<file path="src/rtl/vga_timing_gen.sv">
// Parametrised raster timing generator: pixel/line counters, sync pulses, display window and strobes.
// Optional frame counter enabled by defining VGA_TIMING_FRAME_CNT_EN.
module vga_timing_gen #(
  parameter int unsigned H_ACTIVE  = 640,
  parameter int unsigned H_FRONT   = 16,
  parameter int unsigned H_SYNC    = 96,
  parameter int unsigned H_BACK    = 48,
  parameter int unsigned V_ACTIVE  = 480,
  parameter int unsigned V_FRONT   = 10,
  parameter int unsigned V_SYNC    = 2,
  parameter int unsigned V_BACK    = 33,
  parameter bit          HSYNC_POL = 1'b0,
  parameter bit          VSYNC_POL = 1'b0,
  parameter int unsigned CNT_W     = 10,
  parameter int unsigned FRAME_W   = 8
) (
  input  logic             clk,
  input  logic             reset,
  input  logic             pix_ce,
  output logic [CNT_W-1:0] hpos,
  output logic [CNT_W-1:0] vpos,
  output logic             hsync,
  output logic             vsync,
  output logic             display_on,
  output logic             line_start,
  output logic             frame_start
`ifdef VGA_TIMING_FRAME_CNT_EN
  ,
  output logic [FRAME_W-1:0] frame_cnt
`endif
);

  localparam int unsigned H_TOTAL = H_ACTIVE + H_FRONT + H_SYNC + H_BACK;
  localparam int unsigned V_TOTAL = V_ACTIVE + V_FRONT + V_SYNC + V_BACK;

  localparam logic [CNT_W-1:0] ONE      = CNT_W'(1);
  localparam logic [CNT_W-1:0] H_LAST   = CNT_W'(H_TOTAL - 1);
  localparam logic [CNT_W-1:0] V_LAST   = CNT_W'(V_TOTAL - 1);
  localparam logic [CNT_W-1:0] H_ACT    = CNT_W'(H_ACTIVE);
  localparam logic [CNT_W-1:0] V_ACT    = CNT_W'(V_ACTIVE);
  localparam logic [CNT_W-1:0] HS_FIRST = CNT_W'(H_ACTIVE + H_FRONT);
  localparam logic [CNT_W-1:0] HS_LAST  = CNT_W'(H_ACTIVE + H_FRONT + H_SYNC - 1);
  localparam logic [CNT_W-1:0] VS_FIRST = CNT_W'(V_ACTIVE + V_FRONT);
  localparam logic [CNT_W-1:0] VS_LAST  = CNT_W'(V_ACTIVE + V_FRONT + V_SYNC - 1);

  if ((64'd1 << CNT_W) < 64'(H_TOTAL) || (64'd1 << CNT_W) < 64'(V_TOTAL)) begin : g_bad_cnt_w
    $error("CNT_W too narrow for H_TOTAL/V_TOTAL");
  end

  logic             h_wrap;
  logic             v_wrap;
  logic [CNT_W-1:0] hpos_d;
  logic [CNT_W-1:0] vpos_d;
  logic             hsync_d;
  logic             vsync_d;
  logic             display_on_d;

  // Sync/display flags are derived from the next counts so they line up with the registered counts.
  always_comb begin
    h_wrap = (hpos >= H_LAST);
    v_wrap = (vpos >= V_LAST);
    hpos_d = h_wrap ? '0 : hpos + ONE;
    vpos_d = vpos;
    if (h_wrap) begin
      vpos_d = v_wrap ? '0 : vpos + ONE;
    end
    hsync_d      = (hpos_d >= HS_FIRST && hpos_d <= HS_LAST) ? HSYNC_POL : ~HSYNC_POL;
    vsync_d      = (vpos_d >= VS_FIRST && vpos_d <= VS_LAST) ? VSYNC_POL : ~VSYNC_POL;
    display_on_d = (hpos_d < H_ACT) && (vpos_d < V_ACT);
  end

  always_ff @(posedge clk or posedge reset) begin
    if (reset) begin
      hpos        <= '0;
      vpos        <= '0;
      hsync       <= ~HSYNC_POL;
      vsync       <= ~VSYNC_POL;
      display_on  <= 1'b1;
      line_start  <= 1'b0;
      frame_start <= 1'b0;
    end else if (pix_ce) begin
      hpos        <= hpos_d;
      vpos        <= vpos_d;
      hsync       <= hsync_d;
      vsync       <= vsync_d;
      display_on  <= display_on_d;
      line_start  <= h_wrap;
      frame_start <= h_wrap && v_wrap;
    end else begin
      line_start  <= 1'b0;
      frame_start <= 1'b0;
    end
  end

`ifdef VGA_TIMING_FRAME_CNT_EN
  always_ff @(posedge clk or posedge reset) begin
    if (reset) begin
      frame_cnt <= '0;
    end else if (pix_ce && h_wrap && v_wrap) begin
      frame_cnt <= frame_cnt + FRAME_W'(1);
    end
  end
`else
  // Counter absent; FRAME_W is still sanity-checked so configurations stay portable.
  if (FRAME_W == 0) begin : g_bad_frame_w
    $error("FRAME_W must be at least 1");
  end
`endif

endmodule

</file>
<file path="config.mk">
export PLATFORM = asap7
export DESIGN_NAME = vga_timing_gen
export DESIGN_NICKNAME = d
export VERILOG_FILES = /design/src/rtl/vga_timing_gen.sv
export SDC_FILE = /design/constraint.sdc
export NUM_CORES = 1
export LEC_CHECK = 0
export BUFFER_PORTS_ARGS = -buffer_cell BUFx4_ASAP7_75t_R
export CORE_MARGIN = 2
export CORE_UTILIZATION = 63
export CORNER = TC
export CTS_BUF_LIST = BUFx4_ASAP7_75t_R BUFx8_ASAP7_75t_R
export CTS_CLUSTER_DIAMETER = 20
export CTS_CLUSTER_SIZE = 12
export DETAILED_ROUTE_END_ITERATION = 8
export GPL_TIMING_DRIVEN = 0
export MAX_ROUTING_LAYER = M5
export PLACE_DENSITY_LB_ADDON = 0.12
export SLEW_MARGIN = 10
export SYNTH_ARGS = -nofsm -noshare
export SYNTH_HDL_FRONTEND = slang
export SYNTH_SLANG_ARGS = --single-unit
export TNS_END_PERCENT = 5
</file>
<file path="constraint.sdc">
# times in ps, capacitances in fF
create_clock -name clk -period 750 [get_ports clk]
set_input_delay 37.5 -clock clk [delete_from_list [all_inputs] [get_ports clk]]
set_output_delay 37.5 -clock clk [all_outputs]
set_load 1 [all_outputs]
</file>
==> results.cfg, run 1 <==
[synth]
synth.top_cells.by_area = DFFASRHQNx1, AO21x1, INVx1
synth_compound_gate_area_share = 0.225
synth_fa_ha_area_frac = 0
synth_top_area_frac = 0.425
syn_area_per_cell_um2 = 0.132
synthXorXnorAreaFrac = 0.0216
synth_comb_area_leader = simple AND/OR/NAND/NOR gates
synthDistinctLibCells = 31
synthCells = 169
ys_seq_area_frac = 0.425
synth_seq_cells = 25
synth.largest_area_cell = DFFASRHQNx1
synth_simple_gate_area_frac = 0.249
yosys_warnings = 1
netlist_area_um2 = 22.3

[critical_path]
critPathMaxFanout = 10
crit_top_cell = AO21x1
slowest_delay_ps = 83
critPathBufInv = 1
r2r_cells = 7
r2r_slack_ps = 416
crit_required_ps = 786
cp-end-kind = flip-flop
worst-setup-path-type = flip-flop to flip-flop
cp-start-kind = flip-flop
crit_chain = OR5x2 > AO21x2 > BUFx3 > AO21x1 > AO21x1 > AND5x1 > AOI22x1
r2r_start = hpos[4]
path_delay_family = simple AND/OR/NAND/NOR gates
r2r-end = vsync
crit_arrival_ps = 370
slowest_stage = DFFASRHQNx1

[power]
p_comb_frac = 0.388
clkPwrFrac = 0.201
p_seq_frac = 0.410
power_switching_uw = 38.1
leakage_uw = 0.0228
p_int_uw = 68.0
ir_worst_vdd_mv = 2.39
p_per_area_mw_per_mm2 = 3830
p_sw_frac = 0.359

[sta]
relSlewSlack = 0.325
fin_setup_tns_ps = 0
holdWs_ps = 29.5
hold_viol_final = 0
fmax_mhz = 3000
rsz0062_at_grt = false
fin_worst_skew_ps = 3.25
worstMarginPinSlew_ps = 216
period_needed_ps = 334
fin_crit_sh = 0.445
maxSlewViolCount = 0
setup_viol = 0

[worst_hold_path]
hold_path.class = primary input to flip-flop
min_to = hpos[9]
min_path_cells = 3
hp-start = pix_ce

[layout]
syn_to_final_growth_pct = 24.4
nets = 228
drive_gt1_frac = 0.268
diodes = 0

[drt]
wl_per_cell_um = 1.71
wl_m4_um = 64
detail-route-antenna-nets = 0
post-route-drc-count = 0
firstDrtPassIters = 4
wl_m3_um = 224
viasPerCell = 6.53
via_count = 1738
first_iter_violations = 51
wl_m2_um = 157
drt_wl_total_um = 454

[global_route]
gr-max-usage-layer = M2
grt_usage = 0.0749
grt_pass1_wl_um = 747
grt_pass1_vias = 1573
grt-ovfl-total = 0
grt_max_degree = 26
m4_usage = 0.0275
use_m2 = 0.124
grt_use_m3 = 0.115

[floorplan]
core_area_um2 = 33.4
start_util = 0.668
die_y_um = 9.95
std_cell_rows = 21
die_area_um2 = 98.9
io_pins = 28
chipWidth_um = 9.95

[clock_network]
cts_root_buf = BUFx4
path_clk_slew_ps = 25
holdBufCountCts = 0
cts_tree = done
clockBufferDepth = 2
cts.repair.resized = 0
cts_made_buffers = 3
post-cts-setup-buffers = 0
h-tree-depth = 1
cts_sinks = 25
clock_latency_ps = 54

[place]
globalplace.congestion = 0.577
dp.final_hpwl_um = 353
io_buffers = 27

[run]
max_cap_violations = 0

[status]
status = finished clean
## synthesized netlist by cell type
master	n
AOI22x1	1
OR5x2	1
INVx2	1
OR5x1	1
AOI211x1	1
AO21x2	1
AND4x1	4
AND5x1	2
AO22x1	1
XNOR2x2	3
OA211x2	1
OR2x2	5
AND2x4	2
OA21x2	8
NAND3x1	1
BUFx2	4
OR3x1	5
AOI21x1	4
DFFASRHQNx1	25
AND3x1	11
AND2x2	2
BUFx3	1
NOR2x1	11
INVx1	29
NAND2x1	4
NOR3x1	3
AO32x1	4
OR4x1	4
AO21x1	23
TIEHIx1	1
OAI21x1	5
## cells in the final DEF (no fill, tap or decap), types with 2 or more instances in the layout
cell,n
OAI21x1,5
AND2x2,2
OR2x2,5
BUFx2,4
OA21x2,8
AO32x1,4
AOI21x1,4
TIEHIx1,25
OR3x1,5
OR4x1,4
AND5x1,2
AO21x1,23
INVx1,29
NOR2x1,11
NAND2x1,4
XNOR2x2,3
BUFx4,31
DFFASRHQNx1,25
AND3x1,11
AND2x4,2
NOR3x1,3
AND4x1,4
## through the flow
step | instances | util | setup WS [ps] | area, µm² | total power, µW
2_1_floorplan | 193 | - | 428 | 23.3 | 72.7
3_3_place_gp | 262 | 0.818 | 417 | 27.3 | 84.5
3_5_place_dp | 262 | 0.818 | 413 | 27.3 | 85.8
4_1_cts | 266 | 0.830 | 415 | 27.7 | 107
5_1_grt | 266 | 0.830 | 406 | 27.7 | 110
6_report | 266 | 0.830 | 416 | 27.7 | 106
## cell families (layout without fill, tap and decap cells)
group / count (synthesis) / count (layout)
other cells: 1 / 25
xor+xnor: 3 / 3
compound gates: 49 / 49
flops: 25 / 25
buf+inv: 35 / 66
simple gates: 56 / 56
## tightest hold or removal path: stages
cell and delay [ps]:
BUFx4 22, NAND2x1 18, OA21x2 22
## sequential cells by signal, summed over array words and instances (netlist names)
register	cells
frame_start	1
display_on	1
hpos	10
hsync	1
vpos	10
vsync	1
line_start	1
## power groups by stage
stage	Sequential, µW	Combinational, µW	Clock, µW
floorplan	43.2	29.5	0
global placement	44.0	40.4	0
detailed placement	44.5	41.3	0
CTS	43.5	41.4	21.5
global route	44.1	43.2	22.9
finish	43.5	41.2	21.4
## cell type report
| class | instances | area (µm²) |
|---|---|---|
| buffer | 5 | 0.379 |
| clock buffer | 4 | 0.408 |
| fill | 159 | 5.66 |
| inverter | 30 | 1.33 |
| multi-input combinational | 108 | 11.1 |
| sequential | 25 | 9.48 |
| tap | 42 | 1.22 |
| tie | 25 | 1.09 |
| timing repair buffer | 27 | 2.76 |
## metal layers
metal / vias to the layer above / part of all wire
M7: - / 0
M2: 931 / 0.35
M1: 664 / -
M5: 0 / 0.018
M4: 13 / 0.14
M6: 0 / 0
M3: 130 / 0.49
## worst max-delay path by stage
stage	startpoint	endpoint	slack (ps)	cells past startpoint
after floorplan	hpos[4]	vsync	428	7
after global placement	hpos[4]	vsync	417	7
after detailed placement	hpos[4]	vsync	413	7
after CTS	hpos[4]	vsync	415	7
after global routing	hpos[4]	vsync	406	6
final	hpos[4]	vsync	416	7
Note: power is estimated with default switching activity, not from simulation.
==> run 2, diff against run 1 <==
Settings changed: ABC_AREA set to 1, CORE_UTILIZATION 63 to 54.
Clock period 750 ps to 281 ps, I/O delays scaled along.
==> run 2 against run 1 <==
  * The run now ends with setup timing unresolved
  * Largest cell class unchanged
  * Clock skew decreased by 0.25 ps
  * Largest power group is now combinational cells
  * Non-clock buffer count is 12 higher
  * Power grew to 4.6 times the previous value
  * Combinational power rose to 6.7 times the previous value
  * Worst setup slack worse by 430 ps
  * Sequential power rose to 3.4 times the previous value
  * First-iteration DRC count is 7.8% higher
  * Critical path depth rose by 3
  * Synthesized cell count up 21%
  * Core utilization decreased by 11 points
  * Critical endpoint is now display_on
==> results.cfg, run 2 <==
[sta]
rsz0062_at_grt = true
setup_viol = 3
maxSlewViolCount = 0
fin_crit_sh = 1.04
period_needed_ps = 293
fin_worst_skew_ps = 3.00
fin_setup_tns_ps = -32.3
worstMarginPinSlew_ps = 226
hold_viol_final = 0
fmax_mhz = 3410
finalWorstSetupSlack_ps = -12.3
relSlewSlack = 0.295

[synth]
synth_seq_cells = 25
synth.top_cells.by_area = DFFASRHQNx1, NOR2x1, NAND3x1
netlist_area_um2 = 27.2
synthArstFlopShare = 1.00
synthTopCellsByCount = INVx1, DFFASRHQNx1, NOR2x1, NAND2x1, AO21x1
syn_area_per_cell_um2 = 0.133
ys_seq_area_frac = 0.349
synth-main-ff-cell = DFFASRHQNx1
synth_top_area_frac = 0.349
synthDistinctLibCells = 30
synth.largest_area_cell = DFFASRHQNx1
synthCells = 205
yosys_warnings = 1
yosysMostFrequentCell = INVx1

[place]
pre_cts_ws_ps = -32.4
io_buffers = 27
globalplace.congestion = 0.602
dpl.cell_count = 306
dp.final_hpwl_um = 405

[clock_network]
path_clk_slew_ps = 26
h-tree-depth = 1
clock_latency_ps = 54
cts_sinks = 25
cts_made_buffers = 3
holdBufCountCts = 0
cts_root_buf = BUFx4
cts_tree = done
clockBufferDepth = 2

[critical_path]
cp-start-kind = flip-flop
cp-end-kind = flip-flop
worst-setup-path-type = flip-flop to flip-flop
slowest_stage = DFFASRHQNx1
crit_arrival_ps = 331
path_delay_family = simple AND/OR/NAND/NOR gates
crit_required_ps = 319
crit_chain = NOR2x2 > NAND2x2 > OAI21x1 > NAND2x2 > BUFx6f > NOR3x1 > NOR2x1 > AND2x4 > NAND3x1 > OAI21x1
slowest_delay_ps = 72
critPathMaxFanout = 6
critPathBufInv = 1

[layout]
drive_gt1_frac = 0.305
syn_to_final_growth_pct = 25.8
n_fill_cell = 273
diodes = 0
nets = 276
top_regs = hpos (10), vpos (10)
stdcell_count = 322
final_cell_mix = INVx1, BUFx4, DFFASRHQNx1, TIEHIx1, NOR2x1
layout.cells.most_common = INVx1

[floorplan]
core_area_um2 = 47.4
std_cell_rows = 25
chipWidth_um = 11.1
start_util = 0.574
io_pins = 28
die_area_um2 = 123
die_y_um = 11.1

[power]
leakage_uw = 0.0276
ir_worst_vdd_mv = 2.85
p_per_area_mw_per_mm2 = 14200

[status]
violations = setup timing
status = complete, but fails checks

[drt]
via_count = 1930
firstDrtPassIters = 2
detail-route-antenna-nets = 0
first_iter_violations = 55
drt_wl_total_um = 522
post-route-drc-count = 0
wl_per_cell_um = 1.62
viasPerCell = 5.99

[run]
max_cap_violations = 0

[global_route]
grt_pass1_wl_um = 861
grt_pass1_vias = 1804
grt-ovfl-total = 0
grt_max_degree = 26
grt_usage = 0.0702

[worst_hold_path]
hold_path.class = primary input to flip-flop
-- run 2: metal layers --
layer,up-vias,track usage,part of all wire,wire length (µm)
M4,19,0.0196,0.086,45
M7,-,-,0,0
M6,0,-,0,0
M3,90,0.117,0.53,277
M2,1072,0.108,0.35,182
M1,749,-,-,-
M5,0,0.0144,0.033,17
-- run 2: per-stage QoR --
stage / area, µm² / total power, µW / hold slack, ps / util
floorplan: 28.3 / 347 / 39.0 / -
finish: 34.2 / 485 / 6.31 / 0.722
CTS: 34.2 / 488 / 5.93 / 0.721
global placement: 32.5 / 410 / 67.7 / 0.686
global route: 34.2 / 506 / 6.66 / 0.722
detailed placement: 32.5 / 413 / 68.5 / 0.686
-- run 2: worst reg2reg max path, stage delays in order, from the launching register on --
cell and delay, ps:
DFFASRHQNx1 72, NOR2x2 26, NAND2x2 22, OAI21x1 18
NAND2x2 18, BUFx6f 25, NOR3x1 20, NOR2x1 26
AND2x4 26, NAND3x1 11, OAI21x1 14
-- run 2: logic make-up (layout without fill, tap and decap cells) --
family / after synthesis / after routing / synth area share
simple gates: 83 / 83 / 0.348
compound gates: 44 / 44 / 0.177
xor+xnor: 6 / 6 / 0.0359
other cells: 1 / 25 / 0.00161
flops: 25 / 25 / 0.349
buf+inv: 46 / 89 / 0.0885
-- run 2: power by group --
part	switching (µW)	internal, µW	total [µW]
Clock	32.3	25.8	58.1
Combinational	148	129	277
Sequential	30.3	120	150
-- run 2: cell type report --
| class | instances | area, µm² | area share |
|---|---|---|---|
| Multi-Input combinational cell | 133 | 15.3 | 0.448 |
| Sequential cell | 25 | 9.48 | 0.277 |
| Timing Repair Buffer | 39 | 3.99 | 0.117 |
| Inverter | 41 | 1.90 | 0.0554 |
| Tap cell | 50 | 1.46 | 0.0426 |
| Tie cell | 25 | 1.09 | 0.0320 |
| Buffer | 5 | 0.554 | 0.0162 |
| Clock buffer | 4 | 0.408 | 0.0119 |
-- run 2: final timing paths --
kind	from	endpoint	slack (ps)	cells past startpoint
worst max-delay path	hpos[1]	display_on	-12	10
worst min-delay path	pix_ce	hpos[1]	6	4
worst max register to register	hpos[1]	display_on	-12	10
worst min register to register	vsync	vsync	68	3
max in group asynchronous	reset	vsync	173	2
min in group asynchronous	reset	line_start	17	2
-- run 2: what timing repair did --
item	in CTS	in global routing
pin swaps	4	3
setup buffers	11	0
resized for setup	1	2
cloned	1	0
endpoints found under the setup margin	11	6
==> run 3, diff against run 2 <==
Settings changed: RECOVER_POWER set to 100.
==> run 3 against run 2 <==
  * The run still ends with setup timing unresolved
  * Die area unchanged
  * Sequential power hardly changed
  * Maximum frequency is essentially flat
  * Power is 0.55% lower
  * Largest power group unchanged
  * Worst setup slack better by 0.086 ps
  * Core utilization is 0.18 points lower
  * Register-to-register slack about the same
  * Clock power hardly changed
  * Critical path depth unchanged
  * Design area shrank 0.26%
  * First-iteration DRC count is the same
==> results.cfg, run 3 (synthesis results as in run 2) <==
[status]
status = complete, but fails checks
violations = setup timing

[floorplan]
die_y_um = 11.1
std_cell_rows = 25
core_area_um2 = 47.4
chipWidth_um = 11.1
start_util = 0.574
io_pins = 28
die_area_um2 = 123

[power]
power_switching_uw = 210
p_per_area_mw_per_mm2 = 14200
p_sw_frac = 0.436
clkPwrFrac = 0.121
p_int_uw = 272
leakage_uw = 0.0273
p_comb_frac = 0.570
ir_worst_vdd_mv = 2.83
p_seq_frac = 0.309

[critical_path]
critPathBufInv = 1
slowest_delay_ps = 72
worst-setup-path-type = flip-flop to flip-flop
critPathMaxFanout = 6
crit_required_ps = 319
crit_chain = NOR2x2 > NAND2x2 > OAI21x1 > NAND2x2 > BUFx6f > NOR3x1 > NOR2x1 > AND2x4 > NAND3x1 > OAI21x1
slowest_stage = DFFASRHQNx1
cp-start-kind = flip-flop
crit_arrival_ps = 331
path_delay_family = simple AND/OR/NAND/NOR gates
cp-end-kind = flip-flop

[clock_network]
cts_sinks = 25
cts_root_buf = BUFx4
h-tree-depth = 1
clockBufferDepth = 2
holdBufCountCts = 0
path_clk_slew_ps = 26
clock_latency_ps = 54
cts_made_buffers = 3
cts_tree = done

[drt]
first_iter_violations = 55
drt_wl_total_um = 523
post-route-drc-count = 0
detail-route-antenna-nets = 0
wl_per_cell_um = 1.62
firstDrtPassIters = 2
viasPerCell = 6.00
via_count = 1932

[place]
dpl.cell_count = 306
io_buffers = 27
pre_cts_ws_ps = -32.4
globalplace.congestion = 0.602
dp.final_hpwl_um = 405

[layout]
nets = 276
drive_gt1_frac = 0.301
n_fill_cell = 274
stdcell_count = 322
diodes = 0
syn_to_final_growth_pct = 25.5
final_cell_mix = INVx1, BUFx4, DFFASRHQNx1, TIEHIx1, NOR2x1
top_regs = hpos (10), vpos (10)
final_core_util = 0.720
layout.cells.most_common = INVx1

[sta]
setup_viol = 3
fin_setup_tns_ps = -32.8
hold_viol_final = 0
rsz0062_at_grt = true
relSlewSlack = 0.295
fin_worst_skew_ps = 3.09
fin_crit_sh = 1.04
holdWs_ps = 6.25
maxSlewViolCount = 0
fmax_mhz = 3410
worstMarginPinSlew_ps = 226
finalWorstSetupSlack_ps = -12.2
period_needed_ps = 293

[global_route]
grt_pass1_vias = 1804
grt_max_degree = 26
grt_usage = 0.0702
grt-ovfl-total = 0
grt_pass1_wl_um = 861

[run]
max_cap_violations = 0

[worst_hold_path]
hold_path.class = primary input to flip-flop
-- run 3: worst reg2reg max path, delay by kind of cell (launching register included) --
family          cells  stage delay [ps]
compound gates      2               32
flops               1               72
buf+inv             1               25
simple gates        7              149
-- run 3: worst paths after layout --
| path | startpoint | endpoint | slack, ps | cells past startpoint |
|---|---|---|---|---|
| max | hpos[1] | display_on | -12 | 10 |
| min | pix_ce | hpos[1] | 6 | 4 |
| max reg2reg | hpos[1] | display_on | -12 | 10 |
| min reg2reg | vsync | vsync | 68 | 3 |
| max in group asynchronous | reset | vsync | 173 | 2 |
| min in group asynchronous | reset | line_start | 17 | 2 |
-- run 3: repair_timing --
action                                  4_1_cts  5_1_grt
gates cloned                                  1        0
pin swaps                                     4        3
gates resized for setup                       1        2
endpoints found under the setup margin       11        6
setup buffers                                11        0
-- run 3: area by class of cell --
| cell class | count | area (µm²) | share of cell area |
|---|---|---|---|
| Sequential cell | 25 | 9.48 | 0.278 |
| Multi-Input combinational cell | 133 | 15.3 | 0.449 |
| Buffer | 5 | 0.554 | 0.0162 |
| Clock buffer | 4 | 0.408 | 0.0120 |
| Tie cell | 25 | 1.09 | 0.0321 |
| Timing Repair Buffer | 39 | 3.92 | 0.115 |
| Inverter | 41 | 1.88 | 0.0552 |
| Tap cell | 50 | 1.46 | 0.0428 |
-- run 3: layer usage --
layer,track usage,wire length [µm],vias up
M6,-,0,0
M5,0.0144,16,0
M1,-,-,750
M2,0.108,180,1070
M3,0.117,277,93
M4,0.0196,47,19
M7,-,0,-
-- run 3: power groups by stage --
| stage | clock network, µW | logic, µW | registers (µW) |
|---|---|---|---|
| finish | 58.3 | 275 | 149 |
| global placement | 0 | 253 | 158 |
| CTS | 58.1 | 279 | 150 |
| floorplan | 0 | 192 | 155 |
| global route | 61.5 | 290 | 152 |
| detailed placement | 0 | 254 | 159 |
-- run 3: per-stage QoR --
| stage | cell area (µm²) | power (µW) |
|---|---|---|
| final | 34.1 | 483 |
| after global routing | 34.1 | 503 |
| after CTS | 34.2 | 488 |
| after detailed placement | 32.5 | 413 |
| after global placement | 32.5 | 410 |
| after floorplan | 28.3 | 347 |
